The PDK used here is ASAP7 with modified .lib files: the timing, capacitance and power values were changed, while the .lef, .gds and wire RC files are unchanged. All results below are for the modified .lib, and differ from what the original PDK gives.

==> src/rtl/cla_pipe_adder.sv <==
`default_nettype none
// ============================================================================
// Module   : cla_pipe_adder
// Purpose  : Pipelined group carry-lookahead adder/subtractor. One GBIT group
//            is resolved per stage, with valid/ready flow and cout/ovf flags.
//            Define CLA_SAT_EN to saturate the sum on signed overflow.
// Revision : 1.0 - initial release
// ============================================================================
module cla_pipe_adder #(
    parameter int NBIT = 16,
    parameter int GBIT = 4
) (
    input  logic            clk,
    input  logic            rst_n,
    input  logic            in_valid,
    output logic            in_ready,
    input  logic [NBIT-1:0] a,
    input  logic [NBIT-1:0] b,
    input  logic            c_in,
    input  logic            sub,
    output logic            out_valid,
    input  logic            out_ready,
    output logic [NBIT-1:0] sum,
    output logic            cout,
    output logic            ovf
);
    localparam int NG = NBIT / GBIT;

    generate
        if ((GBIT < 1) || (NBIT < GBIT) || ((NBIT % GBIT) != 0)) begin : g_param_check
            $error("cla_pipe_adder: NBIT (%0d) must be a positive multiple of GBIT (%0d)", NBIT, GBIT);
        end
    endgenerate

    // Sum-of-products lookahead: every carry is a flat function of g, p and ci.
    function automatic logic [GBIT:0] f_lookahead(
        input logic [GBIT-1:0] g,
        input logic [GBIT-1:0] p,
        input logic            ci
    );
        logic [GBIT:0] c;
        logic          term;
        c    = '0;
        c[0] = ci;
        for (int i = 0; i < GBIT; i++) begin
            c[i+1] = g[i];
            term   = p[i];
            for (int j = i - 1; j >= 0; j--) begin
                c[i+1] = c[i+1] | (term & g[j]);
                term   = term & p[j];
            end
            c[i+1] = c[i+1] | (term & ci);
        end
        return c;
    endfunction

    logic            r_out_valid;
    logic [NBIT-1:0] r_sum;
    logic            r_cout;
    logic            r_ovf;

    logic            w_adv;
    logic            w_accept;
    logic [NBIT-1:0] w_b_eff;
    logic            w_c0;

    assign w_adv    = !r_out_valid || out_ready;
    assign in_ready = rst_n & w_adv;
    assign w_accept = in_valid & w_adv;
    assign w_b_eff  = sub ? ~b : b;
    assign w_c0     = sub | c_in;

    genvar s;
    generate
        for (s = 0; s < NG; s++) begin : g_stage
            localparam int UIN = NBIT - s * GBIT;
            localparam int SW  = (s + 1) * GBIT;

            logic [UIN-1:0]  w_ua;
            logic [UIN-1:0]  w_ub;
            logic            w_ci;
            logic            w_vi;
            logic [GBIT-1:0] w_g;
            logic [GBIT-1:0] w_p;
            logic [GBIT:0]   w_cy;
            logic [GBIT-1:0] w_gsum;
            logic [SW-1:0]   w_sum;

            // Stage 0 reads the ports; later stages read the previous skew registers.
            if (s == 0) begin : g_head
                assign w_ua  = a;
                assign w_ub  = w_b_eff;
                assign w_ci  = w_c0;
                assign w_vi  = w_accept;
                assign w_sum = w_gsum;
            end else begin : g_body
                assign w_ua  = g_stage[s-1].g_skew.r_ua;
                assign w_ub  = g_stage[s-1].g_skew.r_ub;
                assign w_ci  = g_stage[s-1].g_skew.r_cy;
                assign w_vi  = g_stage[s-1].g_skew.r_vld;
                assign w_sum = {w_gsum, g_stage[s-1].g_skew.r_sum};
            end

            assign w_g    = w_ua[GBIT-1:0] & w_ub[GBIT-1:0];
            assign w_p    = w_ua[GBIT-1:0] ^ w_ub[GBIT-1:0];
            assign w_cy   = f_lookahead(w_g, w_p, w_ci);
            assign w_gsum = w_p ^ w_cy[GBIT-1:0];

            if (s < NG - 1) begin : g_skew
                logic                r_vld;
                logic                r_cy;
                logic [SW-1:0]       r_sum;
                logic [UIN-GBIT-1:0] r_ua;
                logic [UIN-GBIT-1:0] r_ub;

                always_ff @(posedge clk or negedge rst_n) begin
                    if (!rst_n) begin
                        r_vld <= 1'b0;
                        r_cy  <= 1'b0;
                        r_sum <= '0;
                        r_ua  <= '0;
                        r_ub  <= '0;
                    end else if (w_adv) begin
                        r_vld <= w_vi;
                        r_cy  <= w_cy[GBIT];
                        r_sum <= w_sum;
                        r_ua  <= w_ua[UIN-1:GBIT];
                        r_ub  <= w_ub[UIN-1:GBIT];
                    end
                end
            end else begin : g_tail
                logic            w_ovf;
                logic [NBIT-1:0] w_res;

                assign w_ovf = w_cy[GBIT] ^ w_cy[GBIT-1];
`ifdef CLA_SAT_EN
                // Overflow implies a and b_eff share a sign, so A's sign picks the clamp.
                assign w_res = !w_ovf ? w_sum :
                               (w_ua[GBIT-1] ? {1'b1, {(NBIT-1){1'b0}}}
                                             : {1'b0, {(NBIT-1){1'b1}}});
`else
                assign w_res = w_sum;
`endif

                always_ff @(posedge clk or negedge rst_n) begin
                    if (!rst_n) begin
                        r_out_valid <= 1'b0;
                        r_sum       <= '0;
                        r_cout      <= 1'b0;
                        r_ovf       <= 1'b0;
                    end else if (w_adv) begin
                        r_out_valid <= w_vi;
                        r_sum       <= w_res;
                        r_cout      <= w_cy[GBIT];
                        r_ovf       <= w_ovf;
                    end
                end
            end
        end
    endgenerate

    assign out_valid = r_out_valid;
    assign sum       = r_sum;
    assign cout      = r_cout;
    assign ovf       = r_ovf;

endmodule
`default_nettype wire

==> config.mk <==
export PLATFORM = asap7
export DESIGN_NAME = cla_pipe_adder
export DESIGN_NICKNAME = d
export VERILOG_FILES = /design/src/rtl/cla_pipe_adder.sv
export SDC_FILE = /design/constraint.sdc
export NUM_CORES = 1
export LEC_CHECK = 0
export BUFFER_PORTS_ARGS = -buffer_cell BUFx4_ASAP7_75t_R
export CORE_MARGIN = 2
export CORE_UTILIZATION = 60
export CORNER = WC
export CTS_BUF_LIST = BUFx8_ASAP7_75t_R
export CTS_CLUSTER_SIZE = 16
export DETAILED_ROUTE_END_ITERATION = 16
export GPL_ROUTABILITY_DRIVEN = 0
export HOLD_SLACK_MARGIN = 10.0
export PLACE_DENSITY_LB_ADDON = 0.08
export SETUP_SLACK_MARGIN = 15.0
export SLEW_MARGIN = 10
export SYNTH_ARGS = -nofsm -noshare
export SYNTH_HDL_FRONTEND = slang
export SYNTH_SLANG_ARGS = --single-unit
export WC_NLDM_LIB_FILES = /design/modified/asap7sc7p5t_AO_RVT_SS_nldm_211120.lib /design/modified/asap7sc7p5t_INVBUF_RVT_SS_nldm_220122.lib /design/modified/asap7sc7p5t_OA_RVT_SS_nldm_211120.lib /design/modified/asap7sc7p5t_SIMPLE_RVT_SS_nldm_211120.lib /design/modified/asap7sc7p5t_SEQ_RVT_SS_nldm_220123.lib
==> constraint.sdc <==
# times in ps, capacitances in fF
create_clock -name clk -period 1071 [get_ports clk]
set_clock_uncertainty 10 [all_clocks]
set_input_delay 214.2 -clock clk [delete_from_list [all_inputs] [get_ports clk]]
set_output_delay 214.2 -clock clk [all_outputs]
set_load 0.5 [all_outputs]
==> asap7_excerpts/config.mk <==
# Some lines of asap7/config.mk
# The design's config.mk overrides what is set with ?=.
export DONT_USE_CELLS          = *x1p*_ASAP7* *xp*_ASAP7*
export DONT_USE_CELLS          += SDF* ICG*
export IO_PLACER_H             ?= M4
export IO_PLACER_V             ?= M5
export PLACE_DENSITY ?= 0.60
export MIN_ROUTING_LAYER       ?= M2
export MIN_CLK_ROUTING_LAYER   ?= M4
export MAX_ROUTING_LAYER       ?= M7
==> asap7_excerpts/tech.lef <==
# Some lines of asap7/lef/asap7_tech_1x_201209.lef
LAYER M1
  TYPE ROUTING ;
  DIRECTION VERTICAL ;
  PITCH 0.036 ;
  WIDTH 0.018 ;
END M1
LAYER M2
  TYPE ROUTING ;
  DIRECTION HORIZONTAL ;
  WIDTH 0.018 ;
  PITCH 0.045 0.036 ;
END M2
LAYER M3
  TYPE ROUTING ;
  DIRECTION VERTICAL ;
  PITCH 0.036 ;
  WIDTH 0.018 ;
END M3
LAYER M4
  TYPE ROUTING ;
  DIRECTION HORIZONTAL ;
  PITCH 0.048 ;
  WIDTH 0.024 ;
END M4
LAYER M5
  TYPE ROUTING ;
  DIRECTION VERTICAL ;
  PITCH 0.048 ;
  WIDTH 0.024 ;
END M5
LAYER M6
  TYPE ROUTING ;
  DIRECTION HORIZONTAL ;
  PITCH 0.064 ;
  WIDTH 0.032 ;
END M6
LAYER M7
  TYPE ROUTING ;
  DIRECTION VERTICAL ;
  PITCH 0.064 ;
  WIDTH 0.032 ;
  TYPE ROUTING ;
  DIRECTION VERTICAL ;
END M7
# Some lines of asap7/lef/asap7sc7p5t_28_R_1x_220121a.lef
SITE asap7sc7p5t
  CLASS CORE ;
  SIZE 0.054 BY 0.270 ;
END asap7sc7p5t
==> asap7_excerpts/setRC.tcl <==
# Some lines of asap7/setRC.tcl
# kohm/um and fF/um, for estimates until the routed wires are extracted.
set_layer_rc -layer M2 -resistance 4.62311E-02 -capacitance 1.84542E-01
set_layer_rc -layer M3 -resistance 3.63251E-02 -capacitance 1.53955E-01
set_layer_rc -layer M4 -resistance 2.03083E-02 -capacitance 1.89434E-01
set_layer_rc -layer M5 -resistance 1.93005E-02 -capacitance 1.71593E-01
set_layer_rc -layer M6 -resistance 1.18619E-02 -capacitance 1.76146E-01
set_layer_rc -layer M7 -resistance 1.25311E-02 -capacitance 1.47030E-01
set_wire_rc -signal -resistance 3.23151E-02 -capacitance 1.73323E-01
set_wire_rc -clock -resistance 5.13971E-02 -capacitance 1.44549E-01
==> asap7_excerpts/modified/cells.lib <==
/* modified .lib: these are not the original PDK's values */
/* Excerpt of the modified library that the flow read. Cells: for some kinds of gate, the type with
   the most instances after synthesis of run 1. It also covers part of the worst setup path after
   synthesis of run 1. Delay tables are given for some arcs of that path, cut to the rows and
   columns near its slews and loads. Of an arc's conditions, only those that set its delay on the
   path are kept. Further tables are examples, with their first few index points only. All files
   have the units and conditions of the first. Other cells, attributes and tables are omitted. */
/* /design/modified/asap7sc7p5t_AO_RVT_SS_nldm_211120.lib (modified) */
library (asap7sc7p5t_AO_RVT_SS_nldm_211120) {
  delay_model : table_lookup;
  capacitive_load_unit (1,ff);
  leakage_power_unit : "1pW";
  time_unit : "1ps";
  voltage_unit : "1V";
  input_threshold_pct_fall : 50;
  input_threshold_pct_rise : 50;
  nom_voltage : 0.63;
  output_threshold_pct_fall : 50;
  output_threshold_pct_rise : 50;
  slew_lower_threshold_pct_fall : 10;
  slew_lower_threshold_pct_rise : 10;
  slew_upper_threshold_pct_fall : 90;
  slew_upper_threshold_pct_rise : 90;
  lu_table_template (delay_template_7x7_x1) {
    variable_1 : input_net_transition;
    variable_2 : total_output_net_capacitance;
  }
  power_lut_template (power_template_7x7_x1) {
    variable_1 : input_transition_time;
    variable_2 : total_output_net_capacitance;
  }
  cell (AO21x1_ASAP7_75t_R) {
    area : 0.08748;
    pin (Y) {
      direction : output;
      function : "(A1 * A2) + (B)";
      max_capacitance : 46.08;
      timing () {
        related_pin : "A2";
        timing_sense : positive_unate;
        timing_type : combinational;
        cell_rise (delay_template_7x7_x1) {
          index_1 ("10, 20, 40");
          index_2 ("0.72, 1.44");
          values ( \
            "45.1504, 54.2309", \
            "50.8506, 59.912", \
            "60.553, 69.6983" \
          );
        }
      }
    }
    pin (A1) {
      direction : input;
      capacitance : 0.545376;
    }
    pin (A2) {
      direction : input;
      capacitance : 0.559947;
    }
    pin (B) {
      direction : input;
      capacitance : 0.560889;
    }
  }
  cell (AOI21x1_ASAP7_75t_R) {
    area : 0.11664;
    leakage_power () {
      value : 2279.05;
    }
    pin (Y) {
      direction : output;
      function : "(!A1 * !B) + (!A2 * !B)";
      max_capacitance : 23.04;
      internal_power () {
        related_pin : "B";
        when : "(!A1 * !A2)";
        rise_power (power_template_7x7_x1) {
          index_1 ("5, 10");
          index_2 ("0.36, 0.72");
          values ( \
            "0.142463, 0.144207", \
            "0.140008, 0.140933" \
          );
        }
      }
    }
    pin (A1) {
      direction : input;
      capacitance : 1.09122;
    }
    pin (A2) {
      direction : input;
      capacitance : 0.938473;
    }
    pin (B) {
      direction : input;
      capacitance : 1.13033;
    }
  }
}
/* /design/modified/asap7sc7p5t_INVBUF_RVT_SS_nldm_220122.lib (modified) */
library (asap7sc7p5t_INVBUF_RVT_SS_nldm_211120) {
  lu_table_template (delay_template_7x7_x1) {
    variable_1 : input_net_transition;
    variable_2 : total_output_net_capacitance;
  }
  cell (BUFx3_ASAP7_75t_R) {
    area : 0.08748;
    leakage_power () {
      value : 4158.41;
    }
    pin (Y) {
      direction : output;
      function : "A";
      max_capacitance : 92.16;
    }
    pin (A) {
      direction : input;
      capacitance : 0.752265;
    }
  }
  cell (BUFx4f_ASAP7_75t_R) {
    area : 0.11664;
    pin (Y) {
      direction : output;
      function : "A";
      max_capacitance : 184.32;
      timing () {
        related_pin : "A";
        timing_sense : positive_unate;
        timing_type : combinational;
        cell_fall (delay_template_7x7_x1) {
          index_1 ("10, 20, 40, 80");
          index_2 ("5.76, 11.52, 23.04");
          values ( \
            "53.7598, 66.731, 90.7004", \
            "59.7778, 72.7482, 96.7473", \
            "71.3719, 84.3328, 108.062", \
            "89.2607, 102.658, 126.863" \
          );
        }
      }
    }
    pin (A) {
      direction : input;
      capacitance : 1.21422;
    }
  }
  cell (INVx1_ASAP7_75t_R) {
    area : 0.04374;
    leakage_power () {
      value : 876.876;
    }
    pin (Y) {
      direction : output;
      function : "!A";
      max_capacitance : 46.08;
      timing () {
        related_pin : "A";
        timing_sense : negative_unate;
        timing_type : combinational;
        cell_fall (delay_template_7x7_x1) {
          index_1 ("80, 160, 320");
          index_2 ("0.72, 1.44, 2.88");
          values ( \
            "27.8583, 37.0931, 50.632", \
            "37.6984, 50.4503, 69.1063", \
            "50.459, 68.4249, 94.6373" \
          );
        }
      }
    }
    pin (A) {
      direction : input;
      capacitance : 0.590341;
    }
  }
}
/* /design/modified/asap7sc7p5t_OA_RVT_SS_nldm_211120.lib (modified) */
library (asap7sc7p5t_OA_RVT_SS_nldm_211120) {
  lu_table_template (delay_template_7x7_x1) {
    variable_1 : input_net_transition;
    variable_2 : total_output_net_capacitance;
  }
  cell (OA21x2_ASAP7_75t_R) {
    area : 0.10206;
    leakage_power () {
      value : 2370.9;
    }
    pin (Y) {
      direction : output;
      function : "(A1 * B) + (A2 * B)";
      max_capacitance : 92.16;
      timing () {
        related_pin : "A1";
        timing_sense : positive_unate;
        timing_type : combinational;
        cell_rise (delay_template_7x7_x1) {
          index_1 ("5, 10");
          index_2 ("1.44, 2.88");
          values ( \
            "52.8453, 62.9991", \
            "55.5247, 65.6926" \
          );
        }
      }
    }
    pin (A1) {
      direction : input;
      capacitance : 0.651516;
    }
    pin (A2) {
      direction : input;
      capacitance : 0.689513;
    }
    pin (B) {
      direction : input;
      capacitance : 0.675142;
    }
  }
}
/* /design/modified/asap7sc7p5t_SIMPLE_RVT_SS_nldm_211120.lib (modified) */
library (asap7sc7p5t_SIMPLE_RVT_SS_nldm_211120) {
  lu_table_template (delay_template_7x7_x1) {
    variable_1 : input_net_transition;
    variable_2 : total_output_net_capacitance;
  }
  power_lut_template (power_template_7x7_x1) {
    variable_1 : input_transition_time;
    variable_2 : total_output_net_capacitance;
  }
  cell (AND2x2_ASAP7_75t_R) {
    area : 0.08748;
    leakage_power () {
      value : 3365.11;
    }
    pin (Y) {
      direction : output;
      function : "(A * B)";
      max_capacitance : 92.16;
      timing () {
        related_pin : "A";
        timing_sense : positive_unate;
        timing_type : combinational;
        cell_rise (delay_template_7x7_x1) {
          index_1 ("5, 10, 20");
          index_2 ("1.44, 2.88");
          values ( \
            "26.915, 32.3118", \
            "28.2713, 33.6654", \
            "30.763, 36.1403" \
          );
        }
      }
      internal_power () {
        related_pin : "B";
        rise_power (power_template_7x7_x1) {
          index_1 ("5, 10");
          index_2 ("1.44, 2.88, 5.76");
          values ( \
            "0.113855, 0.118816, 0.123222", \
            "0.112463, 0.117095, 0.121622" \
          );
        }
      }
    }
    pin (A) {
      direction : input;
      capacitance : 0.389322;
    }
    pin (B) {
      direction : input;
      capacitance : 0.426638;
    }
  }
  cell (FAx1_ASAP7_75t_R) {
    area : 0.20412;
    leakage_power () {
      value : 4368.59;
    }
    pin (CON) {
      direction : output;
      function : "(!A * !B) + (!A * !CI) + (!B * !CI)";
      max_capacitance : 46.08;
      timing () {
        related_pin : "B";
        timing_sense : negative_unate;
        timing_type : combinational;
        when : "(!A * CI)";
        cell_rise (delay_template_7x7_x1) {
          index_1 ("20, 40");
          index_2 ("2.88, 5.76");
          values ( \
            "88.0198, 138.558", \
            "95.9234, 146.76" \
          );
        }
      }
    }
    pin (SN) {
      direction : output;
      function : "(A * B * !CI) + (A * !B * CI) + (!A * B * CI) + (!A * !B * !CI)";
      max_capacitance : 46.08;
    }
    pin (A) {
      direction : input;
      capacitance : 2.03452;
    }
    pin (B) {
      direction : input;
      capacitance : 2.22612;
    }
    pin (CI) {
      direction : input;
      capacitance : 1.68928;
    }
  }
  cell (NAND2x1_ASAP7_75t_R) {
    area : 0.08748;
    leakage_power () {
      value : 785.323;
    }
    pin (Y) {
      direction : output;
      function : "(!A) + (!B)";
      max_capacitance : 46.08;
      timing () {
        related_pin : "A";
        timing_sense : negative_unate;
        timing_type : combinational;
        cell_rise (delay_template_7x7_x1) {
          index_1 ("5, 10");
          index_2 ("0.72, 1.44");
          values ( \
            "19.927, 26.2456", \
            "22.1158, 28.4886" \
          );
        }
      }
    }
    pin (A) {
      direction : input;
      capacitance : 1.10988;
    }
    pin (B) {
      direction : input;
      capacitance : 1.10933;
    }
  }
  cell (NOR2x1_ASAP7_75t_R) {
    area : 0.08748;
    leakage_power () {
      value : 2245.2;
    }
    pin (Y) {
      direction : output;
      function : "(!A * !B)";
      max_capacitance : 46.08;
      timing () {
        related_pin : "A";
        timing_sense : negative_unate;
        timing_type : combinational;
        cell_rise (delay_template_7x7_x1) {
          index_1 ("5, 10");
          index_2 ("0.72, 1.44");
          values ( \
            "21.4748, 28.636", \
            "23.9883, 31.2026" \
          );
        }
      }
    }
    pin (A) {
      direction : input;
      capacitance : 0.921401;
    }
    pin (B) {
      direction : input;
      capacitance : 0.936541;
    }
  }
  cell (OR2x2_ASAP7_75t_R) {
    area : 0.08748;
    leakage_power () {
      value : 1949.85;
    }
    pin (Y) {
      direction : output;
      function : "(A) + (B)";
      max_capacitance : 92.16;
      timing () {
        related_pin : "A";
        timing_sense : positive_unate;
        timing_type : combinational;
        cell_rise (delay_template_7x7_x1) {
          index_1 ("5, 10");
          index_2 ("1.44, 2.88");
          values ( \
            "38.6969, 46.5682", \
            "41.4903, 49.3541" \
          );
        }
      }
    }
    pin (A) {
      direction : input;
      capacitance : 0.548719;
    }
    pin (B) {
      direction : input;
      capacitance : 0.564712;
    }
  }
  cell (TIEHIx1_ASAP7_75t_R) {
    area : 0.04374;
    leakage_power () {
      value : 1.44451;
    }
    pin (H) {
      direction : output;
      function : "1";
    }
  }
  cell (XNOR2x2_ASAP7_75t_R) {
    area : 0.16038;
    pin (Y) {
      direction : output;
      function : "(A * B) + (!A * !B)";
      max_capacitance : 92.16;
      timing () {
        related_pin : "B";
        timing_sense : negative_unate;
        timing_type : combinational;
        when : "!A";
        cell_rise (delay_template_7x7_x1) {
          index_1 ("20, 40");
          index_2 ("1.44, 2.88, 5.76");
          values ( \
            "61.7508, 68.6536, 81.3858", \
            "69.175, 76.0896, 88.9941" \
          );
        }
        cell_fall (delay_template_7x7_x1) {
          index_1 ("40, 80, 160");
          index_2 ("1.44, 2.88, 5.76");
          values ( \
            "81.0023, 88.4038, 100.331", \
            "91.2028, 98.5615, 110.486", \
            "106.633, 113.996, 125.876" \
          );
        }
      }
    }
    pin (A) {
      direction : input;
      capacitance : 1.14578;
    }
    pin (B) {
      direction : input;
      capacitance : 1.09066;
    }
  }
  cell (XOR2x2_ASAP7_75t_R) {
    area : 0.16038;
    leakage_power () {
      value : 3489.02;
    }
    pin (Y) {
      direction : output;
      function : "(A * !B) + (!A * B)";
      max_capacitance : 92.16;
      timing () {
        related_pin : "A";
        timing_sense : positive_unate;
        timing_type : combinational;
        when : "!B";
        cell_fall (delay_template_7x7_x1) {
          index_1 ("40, 80");
          index_2 ("1.44, 2.88, 5.76");
          values ( \
            "66.5432, 73.8115, 85.6927", \
            "81.6357, 89.1486, 100.861" \
          );
        }
      }
    }
    pin (A) {
      direction : input;
      capacitance : 1.07601;
    }
    pin (B) {
      direction : input;
      capacitance : 1.14447;
    }
  }
}
/* /design/modified/asap7sc7p5t_SEQ_RVT_SS_nldm_220123.lib (modified) */
library (asap7sc7p5t_SEQ_RVT_SS_nldm_220123) {
  lu_table_template (delay_template_7x7) {
    variable_1 : input_net_transition;
    variable_2 : total_output_net_capacitance;
  }
  power_lut_template (passive_power_template_7x1) {
    variable_1 : input_transition_time;
  }
  cell (DFFASRHQNx1_ASAP7_75t_R) {
    area : 0.37908;
    leakage_power () {
      value : 4885.36;
    }
    pin (QN) {
      direction : output;
      function : "IQN";
      max_capacitance : 46.08;
      timing () {
        related_pin : "CLK";
        timing_sense : non_unate;
        timing_type : rising_edge;
        cell_rise (delay_template_7x7) {
          index_1 ("5, 10, 20");
          index_2 ("0.72, 1.44, 2.88");
          values ( \
            "82.1981, 91.0607, 105.757", \
            "84.2059, 93.0845, 107.776", \
            "88.2588, 97.1459, 111.839" \
          );
        }
      }
    }
    pin (CLK) {
      direction : input;
      capacitance : 0.529458;
      internal_power () {
        when : "(!D * !RESETN * !SETN * !QN)";
        rise_power (passive_power_template_7x1) {
          index_1 ("5, 10, 20");
          values ( \
            "0.199532, 0.198054, 0.195714" \
          );
        }
      }
    }
    pin (D) {
      direction : input;
      capacitance : 0.643929;
    }
    pin (RESETN) {
      direction : input;
      capacitance : 0.858911;
    }
    pin (SETN) {
      direction : input;
      capacitance : 1.25222;
    }
    ff (IQN,IQNN) {
      clear : "!SETN";
      clocked_on : "CLK";
      next_state : "!D";
      preset : "!RESETN";
    }
  }
}
The following results are with the modified .lib, not the original.
# Word-level counts from Yosys, hierarchy flattened
# Index checks and enable logic that the tools add are counted.
[classes]
mux = 1
bitwise = 121
n_reduce_logical = 2
[ops]
columns = ["operator", "count"]
rows = [
  ["$and 1x1->1", 66],
  ["$or 1x1->1", 41],
  ["$xor 4x4->4", 8],
  ["$and 4x4->4", 4],
  ["$mux 16", 1],
  ["$not 16->16", 1],
  ["$logic_not 1->1", 1],
  ["$logic_or 1x1->1", 1],
  ["$xor 1x1->1", 1],
]
[word_totals]
in_bits = 38
wordCells = 143
output_inout_bits = 20
reg_bits = 97

# Depth between registers and ports, before layout
# Gate-level depths: netlist of run 1.
[depth]
word_depth = 8
ltp_mapped = 9
mapped_depth_nobuf = 7

# Worst setup path after synthesis of run 1
# OpenSTA, ideal clock, no wires.
[synth_path]
path_type = "in2reg"
from = "input port sub"
to = "register g_stage[0].g_skew.r_sum[2]"
required_time_ps = 1018.3
path_buffers = 2
cell_stages = 9
setup_time_ps = 42.7
setup_slack_ps = 181.8
arrival_time_ps = 836.5
path_cell_list = "BUFx6f -> BUFx4f -> XOR2x2 -> FAx1 -> INVx1 -> FAx1 -> XNOR2x2 -> XNOR2x2 -> AO21x1"
[synth_between]
elab_chain_len = 6
[synth_rtl]
columns = ["item", "line_no", "text"]
rows = [
  ["start, declared", "20", "input logic sub,"],
  ["$mux 16", "70", "assign w_b_eff = sub ? ~b : b;"],
  ["$xor 4x4->4 / $and 4x4->4 (equally long branches)", "105, 104", ""],
  ["$and 1x1->1 (on tied branches)", "49, 50", ""],
  ["$or 1x1->1 / $and 1x1->1 (equally long branches)", "49, 52", ""],
  ["$or 1x1->1", "52", "c[i+1] = c[i+1] | (term & ci);"],
  ["$xor 4x4->4 *", "107", "assign w_gsum = w_p ^ w_cy[GBIT-1:0];"],
  ["end signal, assigned", "126", "r_sum <= w_sum;"],
  ["end, declared", "112", "logic [SW-1:0] r_sum;"],
]
# Mark *: on every way between the ends. The rest lies on a longest branch, timed or not.
# A chain may end at the register's enable or synchronous reset.

# Worst setup path in the final report of run 1
[layout_path]
from = "register r_out_valid (netlist: out_valid)"
to = "output port in_ready"
[layout_between]
elab_chain_len = 3
[layout_rtl]
columns = ["item", "line_no", "text"]
rows = [
  ["start, declared", "57", "logic r_out_valid;"],
  ["start signal, assigned", "152", "r_out_valid <= w_vi;"],
  ["$logic_not 1->1", "67", "assign w_adv = !r_out_valid || out_ready;"],
  ["$logic_or 1x1->1", "67", ""],
  ["$and 1x1->1", "68", "assign in_ready = rst_n & w_adv;"],
  ["end, declared", "16", "output logic in_ready,"],
]
# Every way passes these cells.

# The excerpt's cells in the synthesized netlist of run 1
[synth_cell_usage]
columns = ["cell_type", "count", "total_area_um2"]
rows = [
  ["DFFASRHQNx1", 97, 36.771],
  ["AND2x2", 51, 4.461],
  ["AOI21x1", 40, 4.666],
  ["AO21x1", 39, 3.412],
  ["INVx1", 39, 1.706],
  ["NOR2x1", 28, 2.449],
  ["OA21x2", 22, 2.245],
  ["NAND2x1", 22, 1.925],
  ["XOR2x2", 16, 2.566],
  ["XNOR2x2", 14, 2.245],
  ["FAx1", 10, 2.041],
  ["BUFx3", 8, 0.700],
  ["BUFx4f", 3, 0.350],
  ["OR2x2", 3, 0.262],
  ["TIEHIx1", 1, 0.044],
  ["other types (16)", 37, 4.607],
  ["all cells", 430, 70.451],
]

# Slew, load and delay along the worst setup path after synthesis of run 1
# OpenSTA, ideal clock, no wires.
[synth_launch]
path_type = "in2reg"
port_arrival_ps = 214.2
[synth_path_arcs]
columns = ["cell_type", "pins", "edge_in_out", "input_slew_ps", "fanout", "load_cap_fF", "cell_delay_ps", "t_out_ps"]
rows = [
  ["BUFx6f", "A -> Y", "fall -> fall", 0.0, 10, 9.33, 47.3, 261.5],
  ["BUFx4f", "A -> Y", "fall -> fall", 37.9, 10, 10.23, 80.2, 341.8],
  ["XOR2x2", "A -> Y", "fall -> fall", 54.2, 1, 2.23, 75.9, 417.7],
  ["FAx1", "B -> CON", "fall -> rise", 30.8, 3, 3.13, 96.7, 514.3],
  ["INVx1", "A -> Y", "rise -> fall", 163.8, 1, 1.69, 54.1, 568.5],
  ["FAx1", "CI -> CON", "fall -> rise", 60.7, 1, 1.09, 67.7, 636.2],
  ["XNOR2x2", "B -> Y", "rise -> fall", 99.8, 1, 0.98, 92.7, 728.9],
  ["XNOR2x2", "B -> Y", "fall -> rise", 22.9, 1, 0.56, 58.6, 787.5],
  ["AO21x1", "A2 -> Y", "rise -> rise", 18.4, 1, 0.64, 49.0, 836.5],
]
[synth_path_end]
arrival_time_ps = 836.5
required_time_ps = 1018.3
setup_slack_ps = 181.8

The following results are with the modified .lib, not the original.
==> summary.md, run 1 <==
| Metric | Value |
|---|---|
| Final worst-path cycle share | 68.92% |
| Simple-Gate Fraction of Synth Area | 13.31% |
| Worst Path Arrival | 514 ps |
| Die Y | 14.84 um |
| Post-Syn Instances | 430 |
| Max-Cap Viols | 0 |
| Hold depth | 1 |
| Worst setup endpoint | in_ready |
| Synthesized area per cell | 0.1638 um^2 |
| R2R cell count | 4 |
| Tmin final | 738.1 ps |
| Setup_tns | 0 ps |
| Crit path buf inv count | 1 |
| Area grow syn2layout | 18.27% |
| # IOs | 58 |
| Count of buffers from port buffering | 57 |
| Post-synthesis xor/xnor area fraction | 7.078% |
| Cts repair resizes | 0 |
| Hold Crit Class | reg -> reg |
| Crit. path cell count | 3 |
| Row count | 39 |
| Final nets | 626 |
| FF-to-FF setup slack | 435 ps |
| Maximum clock insertion buffer count | 2 |
| Initial Utilization | 62.26% |
| Clock root cell | BUFx8 |
| Adder-Cell Fraction of Synth Area | 4.781% |
| First-pass GRT wire length | 1.883 mm |
| Vias/cell | 6.174 |
| Synthesized cell area | 70.45 um^2 |
| Hold Vio Cnt, Final | 0 |
| TritonRoute pass-1 iters | 3 |
| Die Span X | 14.84 um |
| CP delay by family, top | simple AND/OR/NAND/NOR gates |
| Slowest cell on crit path | OR2x2 |
| Number of global-route vias before repair | 3996 |
| Core Area | 113.2 um^2 |
| Critical Path RT | 847 ps |
| Final global-route overflow total | 0 |
| H-tree Lvls | 3 |
| Fraction of layout cells with a size suffix above 1 | 34.19% |
| Max VDD drop | 2579 uV |
| CTS Hold Bufs | 0 |
| Crit path launch | out_valid |
| Synth Register Bits | 97 |
| Worst stage delay on the critical path | 123 ps |
| RSZ-0062 raised after global routing | no |
| ANT nets after route | 0 |
| Leak | 945.1 nW |
| Overall Global Routing Usage | 6.273% |
| Diode count | 0 |
| Final setup fails | 0 |
| Final Core Density | 73.64% |
| Finished Cell Area | 83.32 um^2 |
| Yosys warning total | 1 |
| CP Cell Sequence | OR2x2, AND2x2, BUFx4 |
| Max Fclk | 1355 MHz |
| CTS Buf Count | 9 |
| Largest family of logic cells by synthesized area | compound AO/OA/AOI/OAI gates |
| R2r startpoint | out_valid |
| Critical Path End Type | primary output |
| Relative slew margins | 18.01% |
| Worst slew pin tran | 262.4 ps |
| Sequential fraction of the synthesis area | 52.19% |
| Wirelength, routed | 1.104 mm |
| Full die area | 220.1 um^2 |
| # Post-CTS Setup Buffers | 0 |
| Worst setup SP type | flop |
| Later-pin clock latency in the skew report | 146 ps |
| DP Wirelength | 800 um |
| RR Endpoint | cout |
| Largest net degree at the start of global routing | 79 |
| Status | completed |
| CP max FO | 15 |
| Post-DP Area | 81.12 um^2 |
| Initial drt markers | 105 |
| Clock-pin slew on the worst setup and hold paths | 47 ps |
| Clock sinks | 97 |
| Post-synth cell types | 31 |
| Pwr/cell area | 4371 nW/um^2 |
| Worst setup path class | reg -> out |
| # DRC | 0 |
| Post-synthesis compound-gate area fraction | 16.66% |
| DR vias | 4075 |
| CTS tree | done |
| Slew Viols, Final | 0 |
| Routed wire per std cell | 1.673 um |
cells in the mapped netlist:
| master | number | area (um^2) |
|---|---|---|
| TIEHIx1 | 1 | 0.04374 |
| INVx1 | 39 | 1.706 |
| OA211x2 | 2 | 0.2333 |
| BUFx3 | 8 | 0.6998 |
| FAx1 | 10 | 2.041 |
| OR3x1 | 1 | 0.08748 |
| AND3x1 | 1 | 0.08748 |
| AO21x2 | 1 | 0.1021 |
| AND2x2 | 51 | 4.461 |
| NAND2x1 | 22 | 1.925 |
| XNOR2x2 | 14 | 2.245 |
| BUFx2 | 7 | 0.5103 |
| OA31x2 | 1 | 0.2187 |
| BUFx12f | 1 | 0.2624 |
| AND4x1 | 1 | 0.1021 |
| INVx2 | 1 | 0.05832 |
| DFFASRHQNx1 | 97 | 36.77 |
| AO21x1 | 39 | 3.412 |
| XNOR2x1 | 1 | 0.1750 |
| OA21x2 | 22 | 2.245 |
| OR2x2 | 3 | 0.2624 |
| AO221x1 | 4 | 0.5832 |
| AO22x1 | 1 | 0.1312 |
| NOR2x1 | 28 | 2.449 |
| BUFx6f | 4 | 0.5832 |
| MAJx2 | 9 | 1.181 |
| BUFx4f | 3 | 0.3499 |
| MAJx3 | 1 | 0.1458 |
| OAI22x1 | 1 | 0.1458 |
| XOR2x2 | 16 | 2.566 |
| AOI21x1 | 40 | 4.666 |
per-layer routing:
metal,global-route usage (%),vias up,wire [um]
M1,-,1544,-
M2,13.98,2300,417
M3,12.26,185,553
M6,0,0,0
M7,0,-,0
M5,2.731,0,51
M4,1.851,46,81
stage by stage:
stage               hold WS (ps)  instances  total power, mW  setup slack (ps)
floorplan                  82.20        526           0.2847             181.8
detailed placement         85.58        645           0.3127             195.1
CTS                        85.05        660           0.3666             327.5
global route               89.15        660           0.3802             315.2
finish                     85.23        660           0.3642             332.9
global placement           84.30        645           0.3094             203.9
logic make-up (layout without fill, tap and decap cells):
| group | Yosys count | after routing |
|---|---|---|
| adders and majority gates | 20 | 20 |
| other | 1 | 97 |
| buffers and inverters | 63 | 119 |
| xor gates and xnor gates | 31 | 31 |
| and+or+nand+nor | 107 | 107 |
| AOI/OAI and AO/OA | 111 | 111 |
| DFF | 97 | 97 |
cell usage in the layout (no fill, tap or decap), drive strengths merged:
cell type,synthesis,routed
AND2,51,51
AND3,1,1
AND4,1,1
AO21,40,40
AO22,1,1
AO221,4,4
AOI21,40,40
BUF,23,75
DFFASRHQN,97,97
FA,10,10
INV,40,44
MAJ,10,10
NAND2,22,22
NOR2,28,28
OA21,22,22
OA211,2,2
OA31,1,1
OAI22,1,1
OR2,3,3
OR3,1,1
TIEHI,1,97
XNOR2,15,15
XOR2,16,16
state kept, by name (all words and copies together) (netlist names):
signal and flops:
ovf 1, g_stage.g_skew.r_ub 24, sum 16, g_stage.g_skew.r_vld 3, g_stage.g_skew.r_ua 24, out_valid 1
cout 1, g_stage.g_skew.r_cy 3, g_stage.g_skew.r_sum 24
worst min-delay path by stage:
stage	startpoint	end	slack, ps
after floorplan	g_stage[2].g_skew.r_vld	out_valid	82
final	g_stage[2].g_skew.r_vld	out_valid	85
after global routing	g_stage[2].g_skew.r_vld	out_valid	89
after detailed placement	g_stage[2].g_skew.r_vld	out_valid	86
after global placement	g_stage[2].g_skew.r_vld	out_valid	84
after CTS	g_stage[2].g_skew.r_vld	out_valid	85
cell type report:
cell class | instances | area [um^2]
clock buffer | 11 | 1.925
timing repair buffer | 64 | 6.605
inverter | 40 | 1.764
sequential | 97 | 36.77
clock inverter | 4 | 0.2770
tap | 78 | 2.274
tie | 97 | 4.243
fill | 584 | 29.83
multi-input combinational | 269 | 29.47
where the power goes:
part	total (mW)	internal, mW	switching (mW)
Combinational	0.151	0.0750	0.0753
Clock	0.0548	0.0234	0.0314
Sequential	0.158	0.130	0.0286
Total	0.364	0.228	0.135
(Power assumes the default switching activity.)
==> run 2, diff against run 1 <==
--- a/config.mk
+++ b/config.mk
@@ -5,6 +5,7 @@
 export SDC_FILE = /design/constraint.sdc
 export NUM_CORES = 1
 export LEC_CHECK = 0
+export ABC_AREA = 1
 export BUFFER_PORTS_ARGS = -buffer_cell BUFx4_ASAP7_75t_R
 export CORE_MARGIN = 2
 export CORE_UTILIZATION = 60
==> constraint.sdc (replaced) <==
# times in ps, capacitances in fF
create_clock -name clk -period 760 [get_ports clk]
set_clock_uncertainty 10 [all_clocks]
set_input_delay 152 -clock clk [delete_from_list [all_inputs] [get_ports clk]]
set_output_delay 152 -clock clk [all_outputs]
set_load 0.5 [all_outputs]
The following results are with the modified .lib, not the original.
==> summary.md, run 2 <==
| Metric | Value |
|---|---|
| Status | completed |
| Final global-route overflow total | 0 (unchanged) |
| DR vias | 4336 (+6.4%) |
| Row count | 39 (unchanged) |
| TritonRoute pass-1 iters | 3 (unchanged) |
| DP Wirelength | 848.1 um (+6.0%) |
| Clock root cell | BUFx8 |
| Sequential fraction of the synthesis area | 51.69% (-0.50 points) |
| Critical Path End Type | primary output |
| Most common flop cell mapped by yosys | DFFASRHQNx1 |
| Setup_tns | 0 ps (unchanged) |
| Worst setup SP type | flop |
| Final nets | 668 (+6.7%) |
| Most frequent cells in the layout | DFFASRHQNx1, TIEHIx1, AND3x1, INVx1, AO21x1 |
| RR Endpoint | ovf |
| Final setup fails | 0 (unchanged) |
| Post-synth cell types | 28 (-9.7%) |
| Worst hold slack | 57.19 ps (-28.03 ps) |
| Post-Syn Instances | 473 (+10%) |
| Initial Utilization | 62.55% (+0.29 points) |
| Cts repair resizes | 0 (unchanged) |
| Vias/cell | 6.168 (-0.10%) |
| Later-pin clock latency in the skew report | 146 ps (about the same) |
| First-pass GRT wire length | 2.010 mm (+6.7%) |
| Routed wire per std cell | 1.649 um (-1.4%) |
| Async SR Flop Fraction | 100.0% (unchanged) |
| Core Area | 113.7 um^2 (+0.50%) |
| R2R cell count | 10 (+6) |
| Power Total | 0.5092 mW (+40%) |
| Fillers | 611 (+4.6%) |
| ANT nets after route | 0 (unchanged) |
| Tmin final | 687.5 ps |
| Maximum clock insertion buffer count | 2 (unchanged) |
| Overall Global Routing Usage | 6.695% (+0.42 points) |
| Number of global-route vias before repair | 4247 (+6.3%) |
| Max-Cap Viols | 0 (unchanged) |
| H-tree Lvls | 3 (unchanged) |
| Worst setup path class | reg -> out |
| Count leader, synth | DFFASRHQNx1 |
| Wirelength, routed | 1.159 mm (+5.0%) |
| Final worst-path cycle share | 90.46% |
| Yosys warning total | 1 (unchanged) |
| FF-to-FF setup slack | 148 ps (-287 ps) |
| Pwr/cell area | 6005 nW/um^2 (+37%) |
| Cell taking the most area after synthesis | DFFASRHQNx1 |
| Hold Vio Cnt, Final | 0 (unchanged) |
| Slew Viols, Final | 0 (unchanged) |
| CTS tree | done |
| # IOs | 58 (unchanged) |
| Worst slew pin tran | 258.3 ps (-4.109 ps) |
| CTS Buf Count | 9 (unchanged) |
| Diode count | 0 (unchanged) |
| Full die area | 221.7 um^2 (+0.72%) |
| Critical Path RT | 598 ps (-249 ps) |
| Area grow syn2layout | 19.20% |
| Synth Register Bits | 97 (unchanged) |
| Synthesized cell area | 71.14 um^2 (+0.97%) |
| CP max FO | 46 (+31) |
| Die Y | 14.89 um (+0.36%) |
| Leak | 936.0 nW (-0.96%) |
| Largest net degree at the start of global routing | 73 (-7.6%) |
| Synthesized area per cell | 0.1504 um^2 (-8.2%) |
| Fraction of layout cells with a size suffix above 1 | 20.16% (-14 points) |
| Max Fclk | 1455 MHz |
| Top Registers | g_stage.g_skew.r_sum x24, g_stage.g_skew.r_ua x24, g_stage.g_skew.r_ub x24 |
| # DRC | 0 (unchanged) |
| Hold Crit Class | in -> async |
| Largest cells by area after synthesis | DFFASRHQNx1, AND3x1, AO21x1 |
| Clock sinks | 97 (unchanged) |
| Clock-pin slew on the worst setup and hold paths | 48 ps (about the same) |
| Most frequent cells after synthesis | DFFASRHQNx1, AND3x1, AO21x1 |
| Initial drt markers | 146 (+39%) |
| R2r startpoint | g_stage[2].g_skew.r_ua[1] |
| Top-area cell type share of the netlist area | 51.69% (-0.50 points) |
| Max VDD drop | 3440 uV (+33%) |
| Worst Path Arrival | 525 ps (+12 ps) |
| Die Span X | 14.89 um (+0.36%) |
| Count of buffers from port buffering | 57 (unchanged) |
| RSZ-0062 raised after global routing | no |
| Relative slew margins | 19.29% (+1.3 points) |
==> run 2: cells by family (layout without fill, tap and decap cells) <==
logic type | count (synthesis) | in the layout | synth area share, %
AND/OR/NAND/NOR | 133 | 133 | 16.64
AO/OA/AOI/OAI | 110 | 110 | 15.41
flip-flops | 97 | 97 | 51.69
buffers and inverters | 95 | 151 | 7.215
XOR/XNOR | 27 | 27 | 6.108
adder cells (fa/ha/maj) | 10 | 10 | 2.869
other | 1 | 97 | 0.06149
==> run 2: routing by layer <==
metal  wire, um  share of wire (%)  GRT usage [%]
M3          583                 50          13.19
M2          434                 37          15.13
M7            0                  0              0
M6            0                  0              0
M4          104                9.0          2.252
M5           37                3.2          2.249
==> run 2: repair_timing <==
item,in CTS,in global routing
hold endpoints to repair,1,0
hold buffers,1,0
setup buffers,0,0
==> run 2: worst max-delay path, cell delays in order, from the launching register on <==
cell and delay, ps:
DFFASRHQNx1 137, INVx3 107, BUFx4 129
==> run 2: how the worst max path moves through the flow <==
stage              start                          to  slack, ps
2_1_floorplan  out_ready                    in_ready        141
3_3_place_gp         sub  g_stage[0].g_skew.r_sum[2]        120
3_5_place_dp         sub  g_stage[0].g_skew.r_sum[2]        111
4_1_cts        out_valid                   out_valid         70
5_1_grt        out_valid                   out_valid         52
6_report       out_valid                   out_valid         73
==> run 2: power by group <==
| group | total, mW | switching (mW) | internal, mW |
|---|---|---|---|
| registers | 0.219 | 0.0378 | 0.181 |
| logic | 0.213 | 0.114 | 0.0981 |
| clock network | 0.0773 | 0.0441 | 0.0331 |
==> run 2: through the flow <==
stage	setup WS, ps	utilization, %	cell area (um^2)	cells
5_1_grt	52.14	74.56	84.80	703
2_1_floorplan	141.3	-	75.33	569
6_report	72.51	74.56	84.80	703
3_3_place_gp	120.3	72.54	82.49	686
4_1_cts	70.38	74.56	84.80	703
3_5_place_dp	111.2	72.54	82.49	686
==> run 2: layout make-up <==
cell class	instances	area [um^2]	share of cell area (%)
flip-flops and latches	97	36.77	43.36
multi-input cells	280	29.19	34.42
repair buffers	67	6.998	8.253
clock inverters	5	0.3062	0.3611
well taps	78	2.274	2.682
inverters	68	3.091	3.645
tie cells	97	4.243	5.003
clock buffers	11	1.925	2.270
==> run 3, diff against run 2 <==
--- a/config.mk
+++ b/config.mk
@@ -16,6 +16,7 @@
 export GPL_ROUTABILITY_DRIVEN = 0
 export HOLD_SLACK_MARGIN = 10.0
 export PLACE_DENSITY_LB_ADDON = 0.08
+export REMOVE_ABC_BUFFERS = 1
 export SETUP_SLACK_MARGIN = 15.0
 export SLEW_MARGIN = 10
 export SYNTH_ARGS = -nofsm -noshare
The following results are with the modified .lib, not the original.
==> summary.md, run 3 (same netlist as run 2, synthesis figures left out) <==
| Metric | Value |
|---|---|
| # DRC | 0 (unchanged) |
| Initial Utilization | 62.55% (unchanged) |
| DR vias | 4489 (+3.5%) |
| Inst Count DP | 686 (unchanged) |
| R2r startpoint | g_stage[2].g_skew.r_ua[1] |
| Worst setup path class | reg -> out |
| Final nets | 669 (+0.15%) |
| Setup WS pre-CTS | 81.12 ps (-30.05 ps) |
| Comb power frac | 41.7% (about the same) |
| Hold Crit Class | in -> async |
| Critical Path End Type | primary output |
| Pwr/cell area | 6018 nW/um^2 (+0.22%) |
| Die Span X | 14.89 um (unchanged) |
| Slew Viols, Final | 0 (unchanged) |
| Top Registers | g_stage.g_skew.r_sum x24, g_stage.g_skew.r_ua x24, g_stage.g_skew.r_ub x24 |
| Vias/cell | 6.376 (+3.4%) |
| Number of global-route vias before repair | 4257 (+0.24%) |
| Later-pin clock latency in the skew report | 146 ps (about the same) |
| Seq pwr share | 42.5% (-0.5 points) |
| Die Y | 14.89 um (unchanged) |
| Max VDD drop | 3760 uV (+9.3%) |
| Worst setup slack after layout | 67.29 ps (-5.217 ps) |
| Wirelength, routed | 1.211 mm (+4.5%) |
| Final setup fails | 0 (unchanged) |
| CTS Buf Count | 9 (unchanged) |
| Hold Vio Cnt, Final | 0 (unchanged) |
| Fillers | 592 (-3.1%) |
| Overall Global Routing Usage | 6.786% (+0.091 points) |
| CP max FO | 49 (+6.5%) |
| NetSw | 0.1988 mW (+1.3%) |
| Diode count | 0 (unchanged) |
| Full die area | 221.7 um^2 (unchanged) |
| Core Area | 113.7 um^2 (unchanged) |
| Crit path launch | out_valid |
| H-tree Lvls | 3 (unchanged) |
| Final Core Density | 74.90% (+0.33 points) |
| Worst hold slack | 14.68 ps (-42.51 ps) |
| CTS Hold Bufs | 0 (-1) |
| Clock share of power | 15.8% (+0.6 points) |
| Status | completed |
| # IOs | 58 (unchanged) |
| Tmin final | 692.7 ps (+5.217 ps) |
| RSZ-0062 raised after global routing | no |
| Max-Cap Viols | 0 (unchanged) |
| Net Sw Frac | 38.78% (+0.22 points) |
| Routed wire per std cell | 1.720 um (+4.3%) |
| Clock-pin slew on the worst setup and hold paths | 50 ps (+2 ps) |
| Critical Path RT | 598 ps (about the same) |
| Fraction of layout cells with a size suffix above 1 | 20.77% (+0.61 points) |
| Max Fclk | 1444 MHz (-0.75%) |
| Final worst-path cycle share | 91.15% (+0.69 points) |
| TritonRoute pass-1 iters | 4 (+1) |
| Initial drt markers | 159 (+8.9%) |
| Final global-route overflow total | 0 (unchanged) |
| Row count | 39 (unchanged) |
| Most frequent cells in the layout | DFFASRHQNx1, TIEHIx1, AND3x1, AO21x1, INVx1 |
| Cts repair resizes | 0 (unchanged) |
| Count of buffers from port buffering | 57 (unchanged) |
| Setup_tns | 0 ps (unchanged) |
| Clock root cell | BUFx8 |
| Area grow syn2layout | 19.74% |
| Maximum clock insertion buffer count | 2 (unchanged) |
| ANT nets after route | 0 (unchanged) |
| Worst slew pin tran | 269.4 ps (+11.16 ps) |
| # Post-CTS Setup Buffers | 0 (unchanged) |
| Relative slew margins | 15.81% (-3.5 points) |
| Worst setup SP type | flop |
| CTS tree | done |
| Leak | 948.0 nW (+1.3%) |
| Non-Filler Instances | 704 (+0.14%) |
| Largest net degree at the start of global routing | 50 (-32%) |
| First-pass GRT wire length | 2.038 mm (+1.4%) |
| DP Wirelength | 850 um (+0.22%) |
| P_int | 0.3129 mW (+0.30%) |
| Clock sinks | 97 (unchanged) |
| Worst Path Arrival | 531 ps (+5 ps) |
==> run 3: worst paths after layout <==
path | cells past startpoint | end | slack (ps)
worst min register to register | 1 | out_valid | 86
max in group asynchronous | 4 | g_stage[0].g_skew.r_ua[7] | 358
worst min-delay path | 1 | sum[5] | 15
min in group clk | 2 | g_stage[0].g_skew.r_ua[5] | 80
worst max-delay path | 2 | out_valid | 67
worst max register to register | 10 | ovf | 144
==> run 3: critical path, cell delays in order, from the launching register on <==
cell and delay [ps]:
DFFASRHQNx1 135, INVx3 111, BUFx4 131
==> run 3: metrics by stage <==
stage	power, mW	cell area [um^2]
after detailed placement	0.4358	82.36
after global routing	0.5366	85.18
after floorplan	0.3887	73.19
after CTS	0.5159	84.71
final	0.5126	85.18
after global placement	0.4306	82.36
==> run 3: power groups by stage <==
stage               Sequential, mW  Combinational [mW]  Clock, mW
floorplan                    0.217               0.172          0
global placement             0.221               0.210          0
detailed placement           0.222               0.214          0
CTS                          0.219               0.215     0.0820
global route                 0.222               0.228     0.0863
finish                       0.218               0.214     0.0809
==> run 3: cell type report <==
cell class                 instances  area [um^2]  area share (%)
clock inverter                     5       0.4228          0.4964
multi-input combinational        280        29.19           34.27
timing repair buffer              68        7.261           8.524
tie                               97        4.243           4.981
clock buffer                      11        1.925           2.259
sequential                        97        36.77           43.17
tap                               78        2.274           2.670
inverter                          68        3.091           3.629
==> run 3: layer usage <==
metal / routed length [um] / GRT usage (%) / part of all wire, %
M3: 626 / 13.35 / 52
M5: 56 / 2.910 / 4.6
M4: 126 / 2.235 / 10
M7: 0 / 0 / 0
M6: 0 / 0 / 0
M2: 402 / 14.86 / 33
